`src/rtl/apuf_eval_ctrl.sv`:
```
// Evaluation sequencer for a 32-bit arbiter PUF: captures a challenge, runs N_EVAL
// reset/race/sample/recover cycles and majority-votes the synchronised arbiter outputs.
module apuf_eval_ctrl #(
    parameter  int CW          = 32,
    parameter  int N_EVAL      = 5,
    parameter  int RST_CYC     = 2,
    parameter  int SETTLE_CYC  = 4,
    parameter  int RECOVER_CYC = 4,
    localparam int CNT_W       = $clog2(N_EVAL + 1)
) (
    input  logic             Clk,
    input  logic             Reset_n,
    input  logic             Start,
    output logic             Ready,
    input  logic [CW-1:0]    Challenge_in,
    output logic [CW-1:0]    Challenge,
    output logic             Pulse,
    output logic             Arb_reset,
    input  logic             Result,
    output logic             Resp_valid,
    input  logic             Resp_ready,
    output logic             Resp_bit,
    output logic [CNT_W-1:0] Ones_count,
    output logic             Unstable
);

    localparam int SAMPLE_CYC = 2;
    localparam int MAX_A      = (RST_CYC > SETTLE_CYC) ? RST_CYC : SETTLE_CYC;
    localparam int MAX_B      = (RECOVER_CYC > SAMPLE_CYC) ? RECOVER_CYC : SAMPLE_CYC;
    localparam int MAX_CYC    = (MAX_A > MAX_B) ? MAX_A : MAX_B;
    localparam int PH_W       = (MAX_CYC > 1) ? $clog2(MAX_CYC) : 1;

    if ((N_EVAL < 1) || ((N_EVAL % 2) == 0)) begin : g_bad_n_eval
        $error("apuf_eval_ctrl: N_EVAL must be odd and >= 1");
    end
    if ((RST_CYC < 1) || (SETTLE_CYC < 1) || (RECOVER_CYC < 1)) begin : g_bad_cyc
        $error("apuf_eval_ctrl: RST_CYC, SETTLE_CYC and RECOVER_CYC must be >= 1");
    end

    typedef enum logic [2:0] {
        S_IDLE    = 3'd0,
        S_ARB_RST = 3'd1,
        S_FIRE    = 3'd2,
        S_SAMPLE  = 3'd3,
        S_RECOVER = 3'd4,
        S_DONE    = 3'd5
    } state_t;

    state_t            state_r;
    logic [PH_W-1:0]   phase_r;
    logic [CNT_W-1:0]  eval_r;
    logic [CNT_W-1:0]  ones_r;
    logic              sync1_r;
    logic              sync2_r;

    function automatic logic majority(input logic [CNT_W-1:0] ones);
        return (ones > CNT_W'(N_EVAL / 2));
    endfunction

    function automatic logic disagree(input logic [CNT_W-1:0] ones);
        return (ones != CNT_W'(0)) && (ones != CNT_W'(N_EVAL));
    endfunction

    assign Ready = (state_r == S_IDLE);

    // Two-flop synchroniser for the asynchronous arbiter output
    always_ff @(posedge Clk or negedge Reset_n) begin
        if (!Reset_n) begin
            sync1_r <= 1'b0;
            sync2_r <= 1'b0;
        end else begin
            sync1_r <= Result;
            sync2_r <= sync1_r;
        end
    end

    // Evaluation FSM; outputs are updated on the same edge as the state they belong to
    always_ff @(posedge Clk or negedge Reset_n) begin
        if (!Reset_n) begin
            state_r    <= S_IDLE;
            phase_r    <= PH_W'(0);
            eval_r     <= CNT_W'(0);
            ones_r     <= CNT_W'(0);
            Challenge  <= CW'(0);
            Pulse      <= 1'b0;
            Arb_reset  <= 1'b1;
            Resp_valid <= 1'b0;
            Resp_bit   <= 1'b0;
            Ones_count <= CNT_W'(0);
            Unstable   <= 1'b0;
        end else begin
            case (state_r)
                S_IDLE: begin
                    Pulse     <= 1'b0;
                    Arb_reset <= 1'b1;
                    phase_r   <= PH_W'(0);
                    if (Start) begin
                        Challenge  <= Challenge_in;
                        eval_r     <= CNT_W'(0);
                        ones_r     <= CNT_W'(0);
                        Resp_bit   <= 1'b0;
                        Ones_count <= CNT_W'(0);
                        Unstable   <= 1'b0;
                        state_r    <= S_ARB_RST;
                    end else begin
                        state_r <= S_IDLE;
                    end
                end

                S_ARB_RST: begin
                    if (phase_r == PH_W'(RST_CYC - 1)) begin
                        phase_r   <= PH_W'(0);
                        Arb_reset <= 1'b0;
                        Pulse     <= 1'b1;
                        state_r   <= S_FIRE;
                    end else begin
                        phase_r <= phase_r + PH_W'(1);
                    end
                end

                S_FIRE: begin
                    if (phase_r == PH_W'(SETTLE_CYC - 1)) begin
                        phase_r <= PH_W'(0);
                        state_r <= S_SAMPLE;
                    end else begin
                        phase_r <= phase_r + PH_W'(1);
                    end
                end

                // The two sample cycles give the synchroniser time to settle after the race
                S_SAMPLE: begin
                    if (phase_r == PH_W'(SAMPLE_CYC - 1)) begin
                        phase_r <= PH_W'(0);
                        ones_r  <= ones_r + CNT_W'(sync2_r);
                        Pulse   <= 1'b0;
                        state_r <= S_RECOVER;
                    end else begin
                        phase_r <= phase_r + PH_W'(1);
                    end
                end

                S_RECOVER: begin
                    if (phase_r == PH_W'(RECOVER_CYC - 1)) begin
                        phase_r   <= PH_W'(0);
                        eval_r    <= eval_r + CNT_W'(1);
                        Arb_reset <= 1'b1;
                        if (eval_r == CNT_W'(N_EVAL - 1)) begin
                            state_r <= S_DONE;
                        end else begin
                            state_r <= S_ARB_RST;
                        end
                    end else begin
                        phase_r <= phase_r + PH_W'(1);
                    end
                end

                // First DONE cycle publishes the vote; later cycles wait for the consumer
                S_DONE: begin
                    Arb_reset <= 1'b1;
                    Pulse     <= 1'b0;
                    if (!Resp_valid) begin
                        Resp_valid <= 1'b1;
                        Resp_bit   <= majority(ones_r);
                        Ones_count <= ones_r;
                        Unstable   <= disagree(ones_r);
                    end else if (Resp_ready) begin
                        Resp_valid <= 1'b0;
                        state_r    <= S_IDLE;
                    end else begin
                        Resp_valid <= 1'b1;
                    end
                end

                default: begin
                    state_r    <= S_IDLE;
                    phase_r    <= PH_W'(0);
                    Pulse      <= 1'b0;
                    Arb_reset  <= 1'b1;
                    Resp_valid <= 1'b0;
                end
            endcase
        end
    end

endmodule
```
`config.mk`:
```
export PLATFORM = asap7
export DESIGN_NAME = apuf_eval_ctrl
export DESIGN_NICKNAME = d
export VERILOG_FILES = /design/src/rtl/apuf_eval_ctrl.sv
export SDC_FILE = /design/constraint.sdc
export NUM_CORES = 1
export LEC_CHECK = 0
export BUFFER_PORTS_ARGS = -buffer_cell BUFx3_ASAP7_75t_R
export CORE_MARGIN = 1.2
export CORE_UTILIZATION = 50
export CORNER = BC
export CTS_BUF_LIST = BUFx8_ASAP7_75t_R
export CTS_CLUSTER_SIZE = 24
export DETAILED_ROUTE_END_ITERATION = 10
export PLACE_DENSITY = 0.8
export SETUP_SLACK_MARGIN = 50.0
export SLEW_MARGIN = 20
export SYNTH_ARGS = -nofsm -noshare
export SYNTH_HDL_FRONTEND = slang
export SYNTH_SLANG_ARGS = --single-unit
```
`constraint.sdc`:
```
# times in ps, capacitances in fF
create_clock -name Clk -period 140 [get_ports Clk]
set_input_delay 28 -clock Clk [delete_from_list [all_inputs] [get_ports Clk]]
set_output_delay 28 -clock Clk [all_outputs]
set_load 10 [all_outputs]
```
# After elaboration in Yosys (flattened, before gate mapping)
# Index checks and enable logic that the tools add are counted.
# totals
ramBits	0
output_inout_bits	41
latchBits	0
ff_bits	53
in_bits	37
mem_bits_ro	0
mem_count	0
# classes
add_sub_neg	3
mux	32
n_mul	0
shift	0
reduce_logical	17
bitwise	2
div_mod_pow	0
n_eq_ne	17
n_lt_le_gt_ge	1
# op_table
cell	n
3-bit 2-to-1 mux	11
3-bit case mux with 2 select lines	3
3-bit case mux with 6 select lines	1
2-bit != test, second input constant	8
3-bit AND reduction	5
3-bit == test, second input constant	3
1-bit 2-to-1 mux	9
3-bit by 2-bit == test with 1-bit output, second input constant	2
1-bit case mux with 2 select lines	3
1-bit case mux with 3 select lines	2
2-bit case mux with 3 select lines	1
6-bit AND reduction	1
2-bit nonzero test	3
2-bit OR reduction	3
5-bit OR reduction	1
2-bit 2-to-1 mux	2
3-bit by 1-bit adder with 3-bit output	1
3-bit by 1-bit adder with 3-bit output, second input constant	1
3-bit by 1-bit == test with 1-bit output, second input constant	1
3-bit by 2-bit greater-than comparator with 1-bit output, second input constant	1
3-bit zero test	1
3-bit != test, second input constant	1
3-bit nonzero test	1
2-bit by 1-bit adder with 2-bit output, second input constant	1
5 further kinds	6

# Logic depth before layout (Yosys ltp)
# Gate-level depths: netlist (run 1).
# depth
depth_word	4
depth_mapped	7
mapped_depth_nobuf	4

# Worst setup path before layout (run 1)
# OpenSTA, ideal clock, no wires.
# synth_timing
path_kind	register to register
startpoint	reg state_r[2]
endpoint	reg Challenge[1]
t_arrival_ps	149.1
synth_period_minus_slack_ps	164.0
setup_slack_ps	-24.0
setup_time_ps	14.8
required_ps	125.2
path_buffers	3
path_stages_with_launch	7
cell_sequence	DFFASRHQNx1 -> BUFx6f -> AND3x1 -> BUFx6f -> BUFx3 -> AND3x1 -> AO21x1
# synth_between
elab_chain_len	2
# synth_rtl
item	line	source
from (decl)	49	state_t state_r;
from (signal assigned)	80	state_r <= S_IDLE;
from (signal assigned)	104	state_r <= S_ARB_RST;
from (signal assigned)	106	state_r <= S_IDLE;
3-bit zero test	-	
net Ready	14	output logic Ready,
2-bit AND reduction (no source line)	-	
to (signal assigned)	98	Challenge <= Challenge_in;
to (decl)	16	output logic [CW-1:0] Challenge,
# The timed path passes the listed nets, and every way through them passes these cells.
# A chain may end at the register's enable or synchronous reset.

# Worst setup path after layout (run 1)
# layout_timing
startpoint	reg state_r[0]
endpoint	reg ones_r[1]
# layout_between
elab_chain_len	3
elab_cells_between_ends	7
classes_between	eq/ne: 3; mux: 1; reduce/logical: 3
# layout_rtl
item	line	source
3-bit by 2-bit == test with 1-bit output / 3-bit zero test (equally long branches)	92	case (state_r)
2-bit != test (no source line) / 2-bit nonzero test (equally long branches)	-	
3-bit AND reduction (no source line)	-	
to (signal assigned)	134	ones_r <= ones_r + CNT_W'(sync2_r);
to (decl)	52	logic [CNT_W-1:0] ones_r;
# Several ways; a longest one is shown, not always the timed one.

==> results of run 1 <==
Yosys cell counts (all sizes together) (3+ instances only):
| cell type | number | share of area [%] |
|---|---|---|
| AND2 | 10 | 2.3 |
| AND3 | 42 | 9.8 |
| AND4 | 4 | 1.1 |
| AO21 | 42 | 9.8 |
| AO32 | 6 | 1.9 |
| BUF | 17 | 4.1 |
| DFFASRHQN | 53 | 54 |
| INV | 54 | 6.3 |
| NAND2 | 6 | 1.6 |
| NOR2 | 3 | 0.70 |
| OA21 | 3 | 0.82 |
| OA22 | 3 | 1.2 |
| OAI21 | 4 | 1.2 |
| OR3 | 7 | 1.6 |
| XNOR2 | 3 | 1.3 |
final timing paths:
path | to | from | slack [ps] | cells past startpoint
setup / recovery | ones_r[1] | state_r[0] | -29 | 6
hold / removal | sync2_r | Reset_n | 4 | 2
setup reg to reg | ones_r[1] | state_r[0] | -29 | 6
hold reg to reg | sync2_r | sync1_r | 31 | 1
max in group asynchronous | Ones_count[0] | Reset_n | 85 | 3
min in group Clk | Challenge[17] | Challenge_in[17] | 10 | 3
state kept, by name (all words and copies together), names as in the netlist, 2 cells and up:
name / cells
eval_r: 3
Ones_count: 3
state_r: 3
phase_r: 2
Challenge: 32
ones_r: 3
kinds of logic after synthesis:
| group | count (synthesis) | share of synthesized area [%] |
|---|---|---|
| DFF | 53 | 53.5 |
| buffers and inverters | 71 | 10.4 |
| xor gates and xnor gates | 4 | 1.71 |
| other | 1 | 0.117 |
| and+or+nand+nor | 75 | 18.1 |
| AOI/OAI and AO/OA | 62 | 16.2 |
worst max-delay path, cell delays in order (launching register included):
cell,delay (ps)
DFFASRHQNx1,46
BUFx3,17
BUFx6f,14
AND2x4,14
AO32x2,32
NAND2x1,13
AND3x1,18
timing repair:
item,4_1_cts,5_1_grt
pin swaps,46,22
resized for setup,119,1
hold endpoints to repair,20,0
endpoints found under the setup margin,92,92
hold buffers,3,0
gates cloned,6,0
setup buffers,17,11
layout make-up:
type                    instances  area [um2]
clock buffers                   6        1.05
clock inverters                 1      0.0875
fillers                       261        12.9
inverters                      54        3.08
multi-input cells             142        14.3
flip-flops and latches         53        20.1
well taps                      62        1.81
tie cells                      53        2.32
repair buffers                139        16.2
through the flow:
step           power, mW  cells  hold WS (ps)  TNS, ps
2_1_floorplan       2.75    318          2.21     -627
3_3_place_gp        3.27    466          28.2     -494
3_5_place_dp        3.29    466          28.4     -555
4_1_cts             4.28    499          5.46     -893
5_1_grt             4.52    510          5.77    -1283
6_report            4.41    510          3.64    -1046
per-layer routing:
metal  vias up  part of all wire, %  global-route usage, %
M7           -                    0                      0
M1        1176                    -                      -
M3         273                   52                   20.7
M2        1803                   31                   20.4
M5           0                  5.8                   3.42
M6           0                    0                      0
M4          57                   11                   2.58
power by group through the flow:
stage	combinational, mW	sequential (mW)	clock (mW)
3_3_place_gp	2.25	1.02	0
3_5_place_dp	2.26	1.03	0
6_report	3.01	1.02	0.386
2_1_floorplan	1.72	1.03	0
4_1_cts	2.89	1.01	0.380
5_1_grt	3.09	1.03	0.401
==> flow_metrics.env, run 1 <==
export IMPL_status="finished, violations left"
export IMPL_violations="negative setup slack"
export IMPL_cts_buffers=5
export IMPL_slew_headroom_pct=82.4
export IMPL_die_h_um=11.1
export IMPL_fin_area_um2=58.9
export IMPL_first_pass_iters=3
export IMPL_min_period_ps=169
export IMPL_globalplace_congestion=0.531
export IMPL_avgViaCountPerCell=6.49
export IMPL_cts_sinks=53
export IMPL_cts_buffer_depth=2
export IMPL_synth_seq_cells=53
export IMPL_p_comb_share_pct=68.2
export IMPL_wl_m2_um=323
export IMPL_wl_m4_um=114
export IMPL_hpwl_um=617
export IMPL_initial_core_util_pct=52.2
export IMPL_avgSynthCellArea_um2=0.141
export IMPL_ant_nets=0
export IMPL_final_common_cell="BUFx3"
export IMPL_cts_tree="built"
export IMPL_drive_gt1_share_pct=48.9
export IMPL_setup_viol=55
export IMPL_p_int_mw=2.50
export IMPL_crit_type="reg -> reg"
export IMPL_drt_iter0_markers=128
export IMPL_post_route_util_pct=82.0
export IMPL_coreArea_um2=71.9
export IMPL_clk_pin_slew_ps=15
export IMPL_port_buffers=77
export IMPL_fp_dieW_um=11.1
export IMPL_cp_required_ps=163
export IMPL_min_path_type="in -> async"
export IMPL_antenna_cells=0
export IMPL_vias=3309
export IMPL_path_max_fanout=6
export IMPL_clk_latency_ps=38
export IMPL_synth_cell_types=27
export IMPL_synth_seq_area_share_pct=53.5
export IMPL_worst_slack_ps=-29.0
export IMPL_die_area_um2=122
export IMPL_routedWlPerCell_um=2.05
export IMPL_wirelength_um=1050
export IMPL_cellLeakagePower_nw=34.4
export IMPL_area_growth_syn_to_layout_pct=57.1
export IMPL_fin_skew_ps=2.29
export IMPL_final_cell_mix="BUFx3, BUFx6f, DFFASRHQNx1, TIEHIx1, AO21x1"
export IMPL_fmax_mhz=5920
export IMPL_cp_end_kind="register"
export IMPL_fin_crit_sh_pct=121
export IMPL_grt_pass1_wl_um=1540
export IMPL_switching_share_pct=43.4
export IMPL_grt_start_max_net_pins=32
export IMPL_h_tree_depth=2
export IMPL_slew_violations=0
export IMPL_cp_arrival_ps=192
export IMPL_rsz0062_at_grt="yes"
export IMPL_dpl_instance_area_um2=50.4
export IMPL_maxCapViolCount=0
export IMPL_drc=0
export IMPL_grt_ovfl_total=0
export IMPL_syn_area_um2=37.5
export IMPL_hold_viol_final=0
export IMPL_dp_slack_ps=-17.1
export IMPL_cts_root_buf="BUFx8"
export IMPL_p_clk_share_pct=8.7
export IMPL_p_seq_share_pct=23.1
export IMPL_switchingPower_mw=1.91
export IMPL_grt_pass1_vias=3067
export IMPL_final_nets=485
export IMPL_synthFlopType="DFFASRHQNx1"
export IMPL_route_m3_wl_um=545
export IMPL_yosys_warnings=1
export IMPL_rows=31
export IMPL_ir_drop_v=0.0200
export IMPL_ios=78
export IMPL_startpoint_type="register"
export IMPL_grt_use_total_pct=9.67
export IMPL_worstMarginPinSlew_ps=56.3
export IMPL_powerDensity_nw_per_um2=74800
export IMPL_async_flop_share_pct=100
export IMPL_synthCells=266
(Power assumes the default switching activity.)
==> inputs of run 2 (changes only) <==
CORE_ASPECT_RATIO = 2   (was not set)
CORE_UTILIZATION = 54   (was 50)
PLACE_DENSITY = 0.82   (was 0.8)
clock period = 180 ps   (was 140 ps; I/O delays follow)
==> flow_metrics.env, run 2 (synthesis gave the netlist of run 1 again) <==
export IMPL_status="finished, violations left"
export IMPL_violations="negative setup slack"
export IMPL_report_power_total_mw=3.53
export IMPL_cts_buffer_depth=2
export IMPL_avgViaCountPerCell=6.57
export IMPL_r2r_end="Challenge[2]"
export IMPL_final_nets=489
export IMPL_clk_pin_slew_ps=16
export IMPL_cts_tree="built"
export IMPL_wl_m4_um=142
export IMPL_grt_pass1_wl_um=1600
export IMPL_grt_use_total_pct=11.1
export IMPL_powerDensity_nw_per_um2=59000
export IMPL_crit_path_start="state_r[1]"
export IMPL_hpwl_um=620
export IMPL_ant_nets=0
export IMPL_ir_drop_v=0.0530
export IMPL_first_pass_iters=4
export IMPL_wirelength_um=1310
export IMPL_cp_end_kind="register"
export IMPL_r2r_slack_ps=-3
export IMPL_area_growth_syn_to_layout_pct=59.6
export IMPL_cp_arrival_ps=207
export IMPL_fin_skew_ps=2.87
export IMPL_die_area_um2=118
export IMPL_h_tree_depth=2
export IMPL_antenna_cells=0
export IMPL_wl_m2_um=331
export IMPL_slew_violations=0
export IMPL_coreArea_um2=67.7
export IMPL_setup_tns_ps=-3.58
export IMPL_final_common_cell="BUFx3"
export IMPL_cts_sinks=53
export IMPL_worstMarginPinSlew_ps=79.9
export IMPL_cellLeakagePower_nw=34.8
export IMPL_port_buffers=77
export IMPL_fp_dieW_um=8.29
export IMPL_cp_required_ps=204
export IMPL_startpoint_type="register"
export IMPL_globalplace_congestion=0.519
export IMPL_routedWlPerCell_um=2.43
export IMPL_crit_type="reg -> reg"
export IMPL_grt_pass1_vias=3169
export IMPL_largest_reg_flops=32
export IMPL_fin_crit_sh_pct=102
export IMPL_worst_slack_ps=-3.39
export IMPL_crit_path_frequent_cell="BUFx6f"
export IMPL_critPathSlowestCell="DFFASRHQNx1"
export IMPL_ios=78
export IMPL_clk_latency_ps=39
export IMPL_min_period_ps=183
export IMPL_vias=3540
export IMPL_max_stage_delay_ps=46
export IMPL_initial_core_util_pct=55.4
export IMPL_slew_headroom_pct=75.0
export IMPL_setup_viol=2
export IMPL_die_h_um=14.2
export IMPL_drive_gt1_share_pct=44.8
export IMPL_rsz0062_at_grt="yes"
export IMPL_path_max_fanout=6
export IMPL_drt_iter0_markers=94
export IMPL_maxCapViolCount=0
export IMPL_grt_ovfl_total=0
export IMPL_r2r_start="state_r[1]"
export IMPL_cts_buffers=5
export IMPL_fmax_mhz=5450
export IMPL_grt_start_max_net_pins=29
export IMPL_largest_register="Challenge"
export IMPL_drc=0
export IMPL_final_cell_mix="BUFx3, BUFx6f, DFFASRHQNx1, TIEHIx1, AO21x1"
export IMPL_crit_chain="AND3x4 > BUFx6f > BUFx6f > NAND2x2 > BUFx6f > BUFx6f > AO21x1"
export IMPL_min_path_type="in -> async"
export IMPL_rr_worst_depth=7
export IMPL_hold_viol_final=0
export IMPL_route_m3_wl_um=736
export IMPL_rows=43
export IMPL_critPathCapture="Challenge[2]"
export IMPL_cts_root_buf="BUFx8"
-- run 2: cell count changes in the layout (fill, tap and decap cells not counted), moves of 2 or more --
cell,previous run,this run
INVx1,13,35
INVx2,33,18
BUFx6f,55,61
INVx3,8,3
BUFx2,3,1
-- run 2: per-stage QoR --
step                      area [um2]  hold WS [ps]  setup WS, ps  std cells  utilization [%]
after floorplan                 40.2          10.2          22.0        318                -
after global placement          48.9          31.3          15.4        474             72.2
after detailed placement        48.9          32.7          14.8        474             72.2
after CTS                       57.8          5.41          4.61        523             85.4
after global routing            59.9          2.40         -2.15        539             88.5
final                           59.9         0.449         -3.39        539             88.5
-- run 2: repair_timing --
item | 4_1_cts | 5_1_grt
hold endpoints to repair | 1 | 0
endpoints found under the setup margin | 91 | 92
resized for setup | 123 | 26
setup buffers | 33 | 16
hold buffers | 1 | 0
pin swaps | 33 | 14
gates cloned | 7 | 0
-- run 2: worst min-delay path by stage --
| stage | to | slack [ps] | depth (start not counted) |
|---|---|---|---|
| after floorplan | Arb_reset | 10 | 0 |
| after global placement | sync2_r | 31 | 1 |
| after detailed placement | sync2_r | 33 | 1 |
| after CTS | Challenge[21] | 5 | 1 |
| after global routing | Challenge[22] | 2 | 1 |
| final | Challenge[21] | 0.4 | 1 |
-- run 2: routing by layer --
layer | up-vias | track usage (%) | part of all wire, %
M2 | 1889 | 19.8 | 25
M7 | - | 0 | 0
M5 | 0 | 4.54 | 7.6
M4 | 77 | 2.69 | 11
M6 | 0 | 0 | 0
M1 | 1185 | - | -
M3 | 389 | 26.3 | 56
-- run 2: cell type report --
type                       instances  area, um2
sequential                        53       20.1
timing repair buffer             143       16.8
multi-input combinational        142       14.3
fill                             186       7.81
inverter                          54       2.68
tap                               86       2.51
tie                               53       2.32
clock buffer                       6       1.05
clock inverter                     2      0.117
-- run 2: power by group --
part / switching (mW) / internal [mW]
combinational: 1.28 / 1.16
sequential: 0.116 / 0.671
clock: 0.153 / 0.156
-- run 2: critical path: cells and delay by family (launching register included) --
| kind | cells | cell delay, ps |
|---|---|---|
| DFF | 1 | 46 |
| and+or+nand+nor | 2 | 41 |
| buffers and inverters | 4 | 59 |
| AOI/OAI and AO/OA | 1 | 17 |
